--- src/rtl/uart_rx_sampler.sv ---
// UART receive bit sampler: mid-bit sampling of data bits at OVERSAMPLE clk/bit after a start pulse.
// Optional even-parity bit when UART_RX_PARITY_EN is defined.
module uart_rx_sampler #(
    parameter int unsigned OVERSAMPLE = 16,
    parameter int unsigned DATA_BITS  = 8
) (
    input  logic                 clk,
    input  logic                 rst,
    input  logic                 data_in,
    input  logic                 d_start_bit,
    output logic [DATA_BITS-1:0] rx_data,
    output logic                 rx_valid,
    output logic                 framing_err,
    output logic                 parity_err,
    output logic                 rx_busy
);

    localparam int unsigned TW = $clog2(OVERSAMPLE);
    localparam int unsigned BW = $clog2(DATA_BITS + 1);

    typedef enum logic [1:0] {
        IDLE   = 2'd0,
        DATA   = 2'd1,
`ifdef UART_RX_PARITY_EN
        PARITY = 2'd2,
`endif
        STOP   = 2'd3
    } state_t;

    state_t                 state_q;
    logic [TW-1:0]          tick_q, tick_d;
    logic [BW-1:0]          bit_q;
    logic [DATA_BITS-1:0]   shift_q, shift_d;
    logic [DATA_BITS-1:0]   rx_data_q;
    logic                   valid_q, ferr_q, busy_q;
    logic                   sample;
`ifdef UART_RX_PARITY_EN
    logic                   perr_q, par_bad_q;
`endif

    always_comb begin
        sample  = (state_q != IDLE) && (tick_q == '0);
        tick_d  = sample ? TW'(OVERSAMPLE - 1) : tick_q - TW'(1);
        shift_d = {data_in, shift_q[DATA_BITS-1:1]};
    end

    always_ff @(posedge clk or posedge rst) begin
        if (rst) begin
            state_q   <= IDLE;
            tick_q    <= '0;
            bit_q     <= '0;
            shift_q   <= '0;
            rx_data_q <= '0;
            valid_q   <= 1'b0;
            ferr_q    <= 1'b0;
            busy_q    <= 1'b0;
`ifdef UART_RX_PARITY_EN
            perr_q    <= 1'b0;
            par_bad_q <= 1'b0;
`endif
        end else begin
            valid_q <= 1'b0;
            ferr_q  <= 1'b0;
`ifdef UART_RX_PARITY_EN
            perr_q  <= 1'b0;
`endif
            case (state_q)
                IDLE: begin
                    if (d_start_bit) begin
                        state_q <= DATA;
                        tick_q  <= TW'(OVERSAMPLE / 2 - 1);
                        bit_q   <= '0;
                        busy_q  <= 1'b1;
`ifdef UART_RX_PARITY_EN
                        par_bad_q <= 1'b0;
`endif
                    end
                end
                DATA: begin
                    tick_q <= tick_d;
                    if (sample) begin
                        shift_q <= shift_d;
                        bit_q   <= bit_q + BW'(1);
                        if (bit_q == BW'(DATA_BITS - 1)) begin
`ifdef UART_RX_PARITY_EN
                            state_q <= PARITY;
`else
                            state_q <= STOP;
`endif
                        end
                    end
                end
`ifdef UART_RX_PARITY_EN
                PARITY: begin
                    tick_q <= tick_d;
                    if (sample) begin
                        // Even parity: line bit must equal XOR of the data bits.
                        par_bad_q <= data_in ^ (^shift_q);
                        state_q   <= STOP;
                    end
                end
`endif
                STOP: begin
                    tick_q <= tick_d;
                    if (sample) begin
                        state_q <= IDLE;
                        busy_q  <= 1'b0;
                        if (!data_in) begin
                            ferr_q <= 1'b1;
`ifdef UART_RX_PARITY_EN
                        end else if (par_bad_q) begin
                            perr_q <= 1'b1;
`endif
                        end else begin
                            rx_data_q <= shift_q;
                            valid_q   <= 1'b1;
                        end
                    end
                end
                default: state_q <= IDLE;
            endcase
        end
    end

    assign rx_data     = rx_data_q;
    assign rx_valid    = valid_q;
    assign framing_err = ferr_q;
    assign rx_busy     = busy_q;
`ifdef UART_RX_PARITY_EN
    assign parity_err  = perr_q;
`else
    assign parity_err  = 1'b0;
`endif

endmodule
--- config.mk ---
export PLATFORM = ihp-sg13g2
export DESIGN_NAME = uart_rx_sampler
export DESIGN_NICKNAME = d
export VERILOG_FILES = /design/src/rtl/uart_rx_sampler.sv
export SDC_FILE = /design/constraint.sdc
export NUM_CORES = 1
export LEC_CHECK = 0
export BUFFER_PORTS_ARGS = -buffer_cell sg13g2_buf_4
export CELL_PAD_IN_SITES_DETAIL_PLACEMENT = 1
export CELL_PAD_IN_SITES_GLOBAL_PLACEMENT = 1
export CORE_MARGIN = 17
export CORE_UTILIZATION = 30
export CTS_CLUSTER_SIZE = 6
export DETAILED_ROUTE_END_ITERATION = 6
export HOLD_SLACK_MARGIN = 0.06
export PLACE_DENSITY = 0.54
export SYNTH_ARGS = -nofsm -noshare
export SYNTH_HDL_FRONTEND = slang
export SYNTH_SLANG_ARGS = --single-unit
export TNS_END_PERCENT = 20
--- constraint.sdc ---
create_clock -name clk -period 1.2 [get_ports clk]
set_clock_uncertainty 0.15 [all_clocks]
set_input_delay 0.12 -clock clk [delete_from_list [all_inputs] [get_ports clk]]
set_output_delay 0.12 -clock clk [all_outputs]
set_load 0.05 [all_outputs]
==> key figures, run 1 <==
Die
  • Top-level port count: 16
  • FP Rows: 22
  • Initial Utilization: 0.317
  • Die area: approximately 15000 um2
  • Tapcells: 0
  • Die Y: 121 um
  • CORE AREA: approximately 7200 um2
  • Die Wd: 121 um

Routing
  • Total number of vias: 833
  • Via density: 5.78
  • Initial DRC count: 27
  • Metal4 Wirelength: roughly 57 um
  • Residual DRC count: 0
  • Total iterations of the first detailed-routing run: 4
  • Routed len/inst: 24.8 um
  • Antenna-violating nets left: 0
  • Metal2 WL: a little under 2000 um
  • Final Routed Wirelength: ~3600 um
  • WL Metal3: 1570 um

GRT
  • Vias in the first global route: 922
  • Largest net degree at the start of global routing: 9
  • Global-route wire length before repair: 5770 um
  • GRT Total Usage: 0.0382
  • Initial antenna violation count: 0
  • Grt total ovfl: 0

Clocking
  • CTS clk-pin slew, worst paths: 0.04 ns
  • Worst-skew pair later-pin latency: between 0.2 and 0.25 ns
  • CTS Buffer Depth: 2
  • Sink Count: 29
  • CTS root buf: buf_4
  • CTS H-tree lvls: 3
  • # Post-CTS Setup Buffers: 0
  • CTS tree: built
  • TritonCTS Buffers: 9

Synth
  • Cell area after synthesis: roughly 2300 um2
  • Yosys warns: 1
  • Top cell type by total area after synthesis: dfrbpq_1
  • Syn avg cell area: 21.9 um2
  • Instance count of the mapped netlist: about 100
  • Area contributors post-synth: dfrbpq_1 62%, mux2_1 7.2%, mux2_2 5.3%
  • Post-synth cell types: 22
  • Area share of the largest cell type after synthesis: 0.623
  • Synth Register Bits: 29
  • Syn_nets: approximately 110
  • Sequential share of the synthesized area: 0.623

Timing
  • Slew @ Worst Pin: roughly 0.25 ns
  • Fin Hold WS: around 0.060 ns
  • RSZ-0062 raised after global routing: yes
  • Final Cycle Share: 0.948
  • Final min period: approximately 1.1 ns
  • Final Max Tran Viols: 0
  • Fmax: between 800 and 900 MHz
  • Pins over their fanout limit: 0
  • Final setup fails: 0
  • Final Hold Fails: 0
  • Worst slew margin: 0.902

Layout
  • Share of cells above drive strength 1: 0.250
  • Area Growth Syn to Fin: 21.5%
  • Post-Layout Cell Count: roughly 140
  • NumNets Final: 147
  • Antenna fix cells: 0

Place
  • Port buffer count: 14
  • Placer Congestion: between 0.4 and 0.5
  • HPWL Detailed: 2750 um
  • Placed cells: 130

Critical path
  • Setup crit start kind: flip-flop
  • Worst path bufs/invs: 1
  • WP data required: ~1.2 ns
  • Critical Path Sink Type: flip-flop
  • CP Class: reg2reg
  • Peak fanout along the critical path: 6
  • CP max stage cell: dfrbpq_1
  • CP Cell Sequence: or3_1 -> nor3_2 -> buf_8 -> mux2_2
  • Cell family with most CP delay: simple AND/OR/NAND/NOR gates
  • CP peak stage delay: about 0.20 ns
  • Worst path arrival time: about 1.1 ns

Pwr
  • Peak VDD IR: between 8 and 9 mV
  • Leakage power: 282 nW
  • Pwr dens: 1160 nW/um2

Run status
  • Status: complete, no violations

Hold path
  • Worst Hold Class: in2async

Flow run
  • Max cap viols: 0
## layer usage
metal	GRT usage	part of all wire
Metal3	0.0610	0.44
Metal2	0.0956	0.54
Metal5	0	0
Metal4	0	0.016
## placed cells by master, fill, tap and decap left out, types with 3 or more instances in the layout
master / count
inv_1: 7
nand3b_1: 4
nand2_1: 6
mux2_1: 9
mux2_2: 6
nor3_1: 3
a21o_1: 5
nor2_1: 7
buf_4: 23
dfrbpq_1: 29
nand3_1: 5
buf_1: 14
o21ai_1: 7
## kinds of logic (layout without fill, tap and decap cells)
| family | after synthesis | in the layout | synth area share |
|---|---|---|---|
| flops | 29 | 29 | 0.623 |
| other cells | 1 | 1 | 0.00318 |
| buf+inv | 8 | 48 | 0.0318 |
| mux | 15 | 15 | 0.124 |
| simple gates | 37 | 37 | 0.151 |
| xor+xnor | 1 | 1 | 0.00637 |
| compound gates | 13 | 13 | 0.0597 |
## worst paths after layout
kind | start | endpoint | slack (ns) | cells past startpoint
max | tick_q[0] | shift_q[3] | 0.06 | 4
min | rst | shift_q[2] | 0.06 | 2
max reg2reg | tick_q[0] | shift_q[3] | 0.06 | 4
min reg2reg | shift_q[7] | shift_q[7] | 0.16 | 2
max in group asynchronous | rst | tick_q[1] | 0.52 | 3
min in group clk | shift_q[7] | shift_q[7] | 0.16 | 2
## state kept, by name, indices dropped and copies added (netlist names)
signal       flops
tick_q           4
shift_q          8
rx_busy          1
state_q          2
rx_data          8
framing_err      1
bit_q            4
rx_valid         1
## power breakdown
part	switching, mW	total, mW	internal, mW
Sequential	0.174	1.93	1.76
Clock	0.232	0.513	0.281
Combinational	0.362	0.761	0.399
Total	0.769	3.21	2.44
## stage by stage
step	total power [mW]	worst slack [ns]	TNS [ns]	util	area (um2)
floorplan	2.45	0.0767	0	-	2280
global placement	2.68	0.0776	0	0.359	2580
detailed placement	2.71	0.0510	0	0.359	2580
CTS	3.24	0.0184	0	0.384	2760
global route	3.39	-0.000386	-0.000386	0.385	2770
finish	3.21	0.0622	0	0.385	2770
## final cells by class
type	instances	area, um2
fillers	489	4420
flip-flops and latches	29	1420
multi-input cells	66	787
repair buffers	32	385
clock buffers	9	131
inverters	4	21.8
clock inverters	3	16.3
tie cells	1	7.26
## cells in the mapped netlist (all sizes together)
| master | number |
|---|---|
| dfrbpq | 29 |
| mux2 | 15 |
| nor2 | 8 |
| o21ai | 7 |
| nand2 | 6 |
| a21o | 5 |
| nand3 | 5 |
| nor3 | 5 |
| buf | 4 |
| inv | 4 |
| nand3b | 4 |
| nor2b | 3 |
| and2 | 2 |
| nand2b | 2 |
| a21oi | 1 |
| nor4 | 1 |
| or3 | 1 |
| tielo | 1 |
| xnor2 | 1 |
## repair_timing
| action | 4_1_cts | 5_1_grt |
|---|---|---|
| gates resized for setup | 0 | 3 |
| endpoints found under the setup margin | 0 | 10 |
| hold buffers | 2 | 0 |
| hold endpoints to repair | 4 | 0 |
No activity file was read; power rests on OpenSTA's default activity.
==> run 2: changes to the inputs <==
Clock period 1.2 ns to 0.92 ns, I/O delays scaled along.
==> run 2 against run 1 <==
  * Critical endpoint is now rx_valid
  * Final cell count up 14%
  * Highest routed layer is now Metal3
  * Worst setup slack worse by 0.24 ns
  * Register-to-register slack worse by 0.24 ns
  * Combinational power up 52%
  * Largest cell class unchanged
  * The run now ends with negative setup slack unresolved
==> key figures, run 2 (same netlist as run 1, synthesis figures left out) <==
Timing
  • Fin Hold WS: 0.106 ns (+0.0461 ns)
  • Final setup fails: 23 (+23)
  • Final Cycle Share: 1.20 (+0.250)
  • Final min period: 1.10 ns (-0.0352 ns)
  • Setup ws final: -0.183 ns (-0.245 ns)
  • Final Max Tran Viols: 0 (unchanged)
  • Final setup TNS: -3.10 ns (-3.10 ns)
  • Pins over their fanout limit: 0 (unchanged)
  • Slew @ Worst Pin: 0.263 ns (+0.0168 ns)
  • Final Hold Fails: 0 (unchanged)
  • RSZ-0062 raised after global routing: yes
  • Worst slew margin: 0.895 (-0.00670)
  • Fmax: 907 MHz (+3.2%)

Clocking
  • TritonCTS Buffers: 9 (unchanged)
  • CTS tree: built
  • CTS Buffer Depth: 2 (unchanged)
  • CTS root buf: buf_4
  • Sink Count: 29 (unchanged)
  • Worst-skew pair later-pin latency: 0.22 ns (about the same)
  • CTS clk-pin slew, worst paths: 0.04 ns (about the same)
  • CTS H-tree lvls: 3 (unchanged)

Hold path
  • Hold path start: d_start_bit
  • Hold path depth: 5
  • Worst Hold Class: in2reg
  • Min-Delay Endpoint: tick_q[0]

Run status
  • Violated checks: negative setup slack
  • Status: finished with violations

Pwr
  • Pwr dens: 1470 nW/um2 (+27%)
  • Peak VDD IR: 7.03 mV (-20%)
  • Leakage power: 266 nW (-5.5%)
  • Pwr Total: 4.39 mW (+37%)

Critical path
  • Worst path arrival time: 1.05 ns (-0.04 ns)
  • Reg2Reg Setup Slack: -0.18 ns (-0.24 ns)
  • CP Class: reg2reg
  • Critical Path Sink Type: flip-flop
  • FF-to-FF End: rx_valid
  • Reg-to-reg startpoint: tick_q[1]
  • R2R cell count: 7 (+3)
  • Setup crit start kind: flip-flop
  • Peak fanout along the critical path: 3 (-3)
  • WP data required: 0.87 ns (-0.28 ns)

GRT
  • Vias in the first global route: 1021 (+11%)
  • Grt total ovfl: 0 (unchanged)
  • Initial antenna violation count: 0 (unchanged)
  • Global-route wire length before repair: 6180 um (+7.1%)
  • Largest net degree at the start of global routing: 9 (unchanged)
  • GRT Total Usage: 0.0392 (+0.00106)

Die
  • Initial Utilization: 0.317 (unchanged)
  • CORE AREA: 7190 um2 (unchanged)
  • FP Rows: 22 (unchanged)
  • Die Wd: 121 um (unchanged)
  • Die area: 14700 um2 (unchanged)
  • Die Y: 121 um (unchanged)
  • Top-level port count: 16 (unchanged)
  • Tapcells: 0 (unchanged)

Routing
  • Initial DRC count: 40 (+48%)
  • Via density: 5.43 (-6.2%)
  • Final Routed Wirelength: 3680 um (+3.0%)
  • Total number of vias: 890 (+6.8%)
  • Total iterations of the first detailed-routing run: 3 (-1)
  • Metal2 WL: 2060 um (+6.1%)
  • Routed len/inst: 22.5 um (-9.5%)
  • Metal4 Wirelength: 0 um (-100%)
  • WL Metal3: 1620 um (+2.9%)
  • Antenna-violating nets left: 0 (unchanged)
  • Residual DRC count: 0 (unchanged)

Layout
  • Multi-input combinational cell area: 795 um2 (+0.92%)
  • Reg area: 1430 um2 (+0.38%)
  • Share of cells above drive strength 1: 0.305 (+0.0549)
  • Area Growth Syn to Fin: 31.1%
  • Antenna fix cells: 0 (unchanged)
  • NumNets Final: 163 (+11%)
  • Filler Cells Inserted: 496 (+1.4%)
  • Most frequent cells in the layout: 26 x dfrbpq_1, 25 x buf_1, 23 x buf_4
  • Commonest non-fill, non-tap cell in the layout: dfrbpq_1

Flow run
  • Max cap viols: 0 (unchanged)

Place
  • Port buffer count: 14 (unchanged)
  • Placer Congestion: 0.448 (about the same)
  • HPWL Detailed: 2730 um (-0.73%)
-- run 2: changes by cell type in the layout (fill, tap and decap cells not counted), sizes merged --
| cell | before | now |
|---|---|---|
| buf | 39 | 59 |
-- run 2: metrics by stage --
stage | std cells | utilization | setup slack [ns] | instance area [um2]
6_report | 164 | 0.416 | -0.183 | 2990
5_1_grt | 164 | 0.416 | -0.250 | 2990
4_1_cts | 164 | 0.414 | -0.187 | 2980
3_5_place_dp | 141 | 0.378 | -0.235 | 2710
3_3_place_gp | 141 | 0.378 | -0.218 | 2710
2_1_floorplan | 104 | - | -0.162 | 2290
-- run 2: worst max-delay path by stage --
stage / start / slack (ns) / end
floorplan: state_q[0] / -0.16 / shift_q[5]
global placement: tick_q[3] / -0.22 / rx_data[2]
detailed placement: tick_q[3] / -0.24 / rx_data[2]
CTS: tick_q[1] / -0.19 / rx_data[2]
global route: tick_q[1] / -0.25 / rx_valid
finish: tick_q[1] / -0.18 / rx_valid
-- run 2: repair_timing --
action | 4_1_cts | 5_1_grt
pin swaps | 7 | 1
endpoints found under the setup margin | 25 | 27
resized for setup | 7 | 4
setup buffers | 5 | 0
hold buffers | 2 | 0
endpoints found under the hold margin | 3 | 0
-- run 2: cell type report --
type                       count  share of cell area
timing repair buffer          48               0.188
clock inverter                 3             0.00547
sequential                    29               0.478
clock buffer                  13              0.0535
multi-input combinational     66               0.266
tie                            1             0.00243
inverter                       4             0.00729
-- run 2: per-layer routing --
| metal | vias to the layer above | share of wire | global-route usage |
|---|---|---|---|
| Metal2 | 394 | 0.56 | 0.0976 |
| Metal3 | 0 | 0.44 | 0.0632 |
| Metal1 | 496 | - | - |
| Metal5 | - | 0 | 0 |
| Metal4 | 0 | 0 | 0 |
-- run 2: critical path: stages (launching register included) --
cell and delay (ns):
dfrbpq_2 0.19, nor3_2 0.11, nand3_1 0.15, nor2_2 0.10, buf_1 0.09, buf_1 0.07, buf_1 0.06, buf_1 0.06
-- run 2: power breakdown --
group | internal (mW) | switching [mW]
Clock | 0.416 | 0.319
Combinational | 0.625 | 0.540
Sequential | 2.31 | 0.186
Total | 3.35 | 1.04
==> run 3: changes to the inputs <==
Settings changed: CTS_BUF_LIST set to sg13g2_buf_16, REMOVE_ABC_BUFFERS set to 1.
==> run 3 against run 2 <==
  * The run still ends with negative setup slack unresolved
  * Non-clock buffer count decreased by 2
  * Via count decreased by 2.1%
  * Die area unchanged
  * Critical path type unchanged
  * Largest cell class unchanged
==> key figures, run 3 (same netlist as run 1, synthesis figures left out) <==
Routing
  • Final Routed Wirelength: 3550 um (-3.5%)
  • Initial DRC count: 41 (+2.5%)
  • Antenna-violating nets left: 0 (unchanged)
  • Total iterations of the first detailed-routing run: 2 (-1)
  • Total number of vias: 871 (-2.1%)
  • Routed len/inst: 22.5 um (+0.19%)
  • Residual DRC count: 0 (unchanged)
  • Via density: 5.51 (+1.6%)

Place
  • Placer Congestion: 0.450 (+0.40%)
  • Pre-CTS setup slack: -0.207 ns (+0.0286 ns)
  • Placed inst area: 2670 um2 (-1.5%)
  • HPWL Detailed: 2640 um (-3.3%)
  • Port buffer count: 14 (unchanged)
  • Placed cells: 140 (-0.71%)

Timing
  • Final Hold Fails: 0 (unchanged)
  • Slew @ Worst Pin: 0.186 ns (-0.0772 ns)
  • Final Max Tran Viols: 0 (unchanged)
  • RSZ-0062 raised after global routing: yes
  • Pins over their fanout limit: 0 (unchanged)
  • Fmax: 933 MHz (+2.9%)
  • Worst slew margin: 0.926 (+0.0308)
  • Final setup TNS: -2.85 ns (+0.252 ns)
  • Fin Hold WS: 0.134 ns (+0.0278 ns)
  • Final setup fails: 23 (unchanged)
  • Final Cycle Share: 1.16 (-0.0341)
  • Final min period: 1.07 ns (-0.0314 ns)
  • Setup ws final: -0.151 ns (+0.0314 ns)

Pwr
  • Pwr Total: 5.53 mW (+26%)
  • Leakage power: 264 nW (-1.1%)
  • Pwr dens: 1740 nW/um2 (+18%)
  • Peak VDD IR: 12.2 mV (+74%)

Run status
  • Violated checks: negative setup slack
  • Status: finished with violations

Critical path
  • CP peak stage delay: 0.19 ns (about the same)
  • Worst path arrival time: 0.96 ns (-0.09 ns)
  • CP max stage cell: dfrbpq_2
  • CP Cell Sequence: nor3_2 -> buf_2 -> nand3b_1 -> buf_2 -> mux2_1
  • WP data required: 0.81 ns (-0.06 ns)
  • Most used cell, CP: buf_2
  • CP Class: reg2reg
  • Critical Path Sink Type: flip-flop
  • R2R cell count: 5 (-2)
  • Peak fanout along the critical path: 6 (+3)
  • Setup crit start kind: flip-flop

GRT
  • Vias in the first global route: 978 (-4.2%)
  • GRT Total Usage: 0.0389 (-0.000282)
  • Global-route wire length before repair: 5890 um (-4.8%)
  • Grt total ovfl: 0 (unchanged)
  • Initial antenna violation count: 0 (unchanged)
  • Largest net degree at the start of global routing: 9 (unchanged)

Die
  • Die Y: 121 um (unchanged)
  • Tapcells: 0 (unchanged)
  • Top-level port count: 16 (unchanged)
  • FP Rows: 22 (unchanged)
  • Die Wd: 121 um (unchanged)
  • Initial Utilization: 0.317 (unchanged)
  • Die area: 14700 um2 (unchanged)
  • CORE AREA: 7190 um2 (unchanged)

Layout
  • Share of cells above drive strength 1: 0.297 (-0.00741)
  • Most frequent cells in the layout: 27 x dfrbpq_1, 20 x buf_1, 14 x buf_4
  • Design area: 3180 um2 (+6.6%)
  • NumNets Final: 161 (-1.2%)
  • Commonest non-fill, non-tap cell in the layout: dfrbpq_1
  • Area Growth Syn to Fin: 39.7%
  • Final Core Density: 0.443 (+0.0275)
  • Post-Layout Cell Count: 158 (-3.7%)
  • Antenna fix cells: 0 (unchanged)
  • Filler Cells Inserted: 474 (-4.4%)

Clocking
  • CTS root buf: buf_16
  • CTS tree: built
  • CTS clk-pin slew, worst paths: 0.02 ns (-0.02 ns)
  • Worst-skew pair later-pin latency: 0.16 ns (-0.06 ns)
  • CTS H-tree lvls: 3 (unchanged)
  • TritonCTS Buffers: 9 (unchanged)
  • Sink Count: 29 (unchanged)
  • CTS Buffer Depth: 2 (unchanged)

Hold path
  • Worst Hold Class: in2async

Flow run
  • Max cap viols: 0 (unchanged)
==> run 3: what timing repair did <==
action,CTS,global route
gates resized for setup,9,2
hold buffers,2,0
hold endpoints to repair,4,0
setup buffers,2,2
endpoints found under the setup margin,25,27
pin swaps,6,2
==> run 3: worst paths after layout <==
kind / from / end / slack (ns)
min: rst / rx_data[4] / 0.13
max: tick_q[1] / shift_q[6] / -0.15
max reg2reg: tick_q[1] / shift_q[6] / -0.15
max in group asynchronous: rst / bit_q[2] / 0.29
min reg2reg: shift_q[7] / shift_q[7] / 0.14
min in group clk: shift_q[7] / shift_q[7] / 0.14
==> run 3: where the power goes <==
| part | total [mW] | switching [mW] | internal (mW) |
|---|---|---|---|
| combinational | 1.14 | 0.539 | 0.599 |
| clock | 1.90 | 0.470 | 1.43 |
| sequential | 2.49 | 0.184 | 2.31 |
==> run 3: layout make-up <==
class	count	area, um2	share of cell area
Clock buffer	9	408	0.128
Sequential cell	29	1420	0.447
Multi-Input combinational cell	66	791	0.248
Clock inverter	3	16.3	0.00513
Inverter	4	21.8	0.00684
Timing Repair Buffer	46	515	0.162
Tie cell	1	7.26	0.00228
==> run 3: layer usage <==
layer | track usage | share of wire | wire, um
Metal3 | 0.0632 | 0.46 | 1650
Metal5 | 0 | 0 | 0
Metal4 | 0 | 0.0048 | 17
Metal2 | 0.0963 | 0.53 | 1890
==> run 3: worst max-delay path, delay by kind of cell (launching register included) <==
kind          cells  cell delay (ns)
simple gates      2             0.23
buf+inv           2             0.25
mux               1             0.14
flops             1             0.19
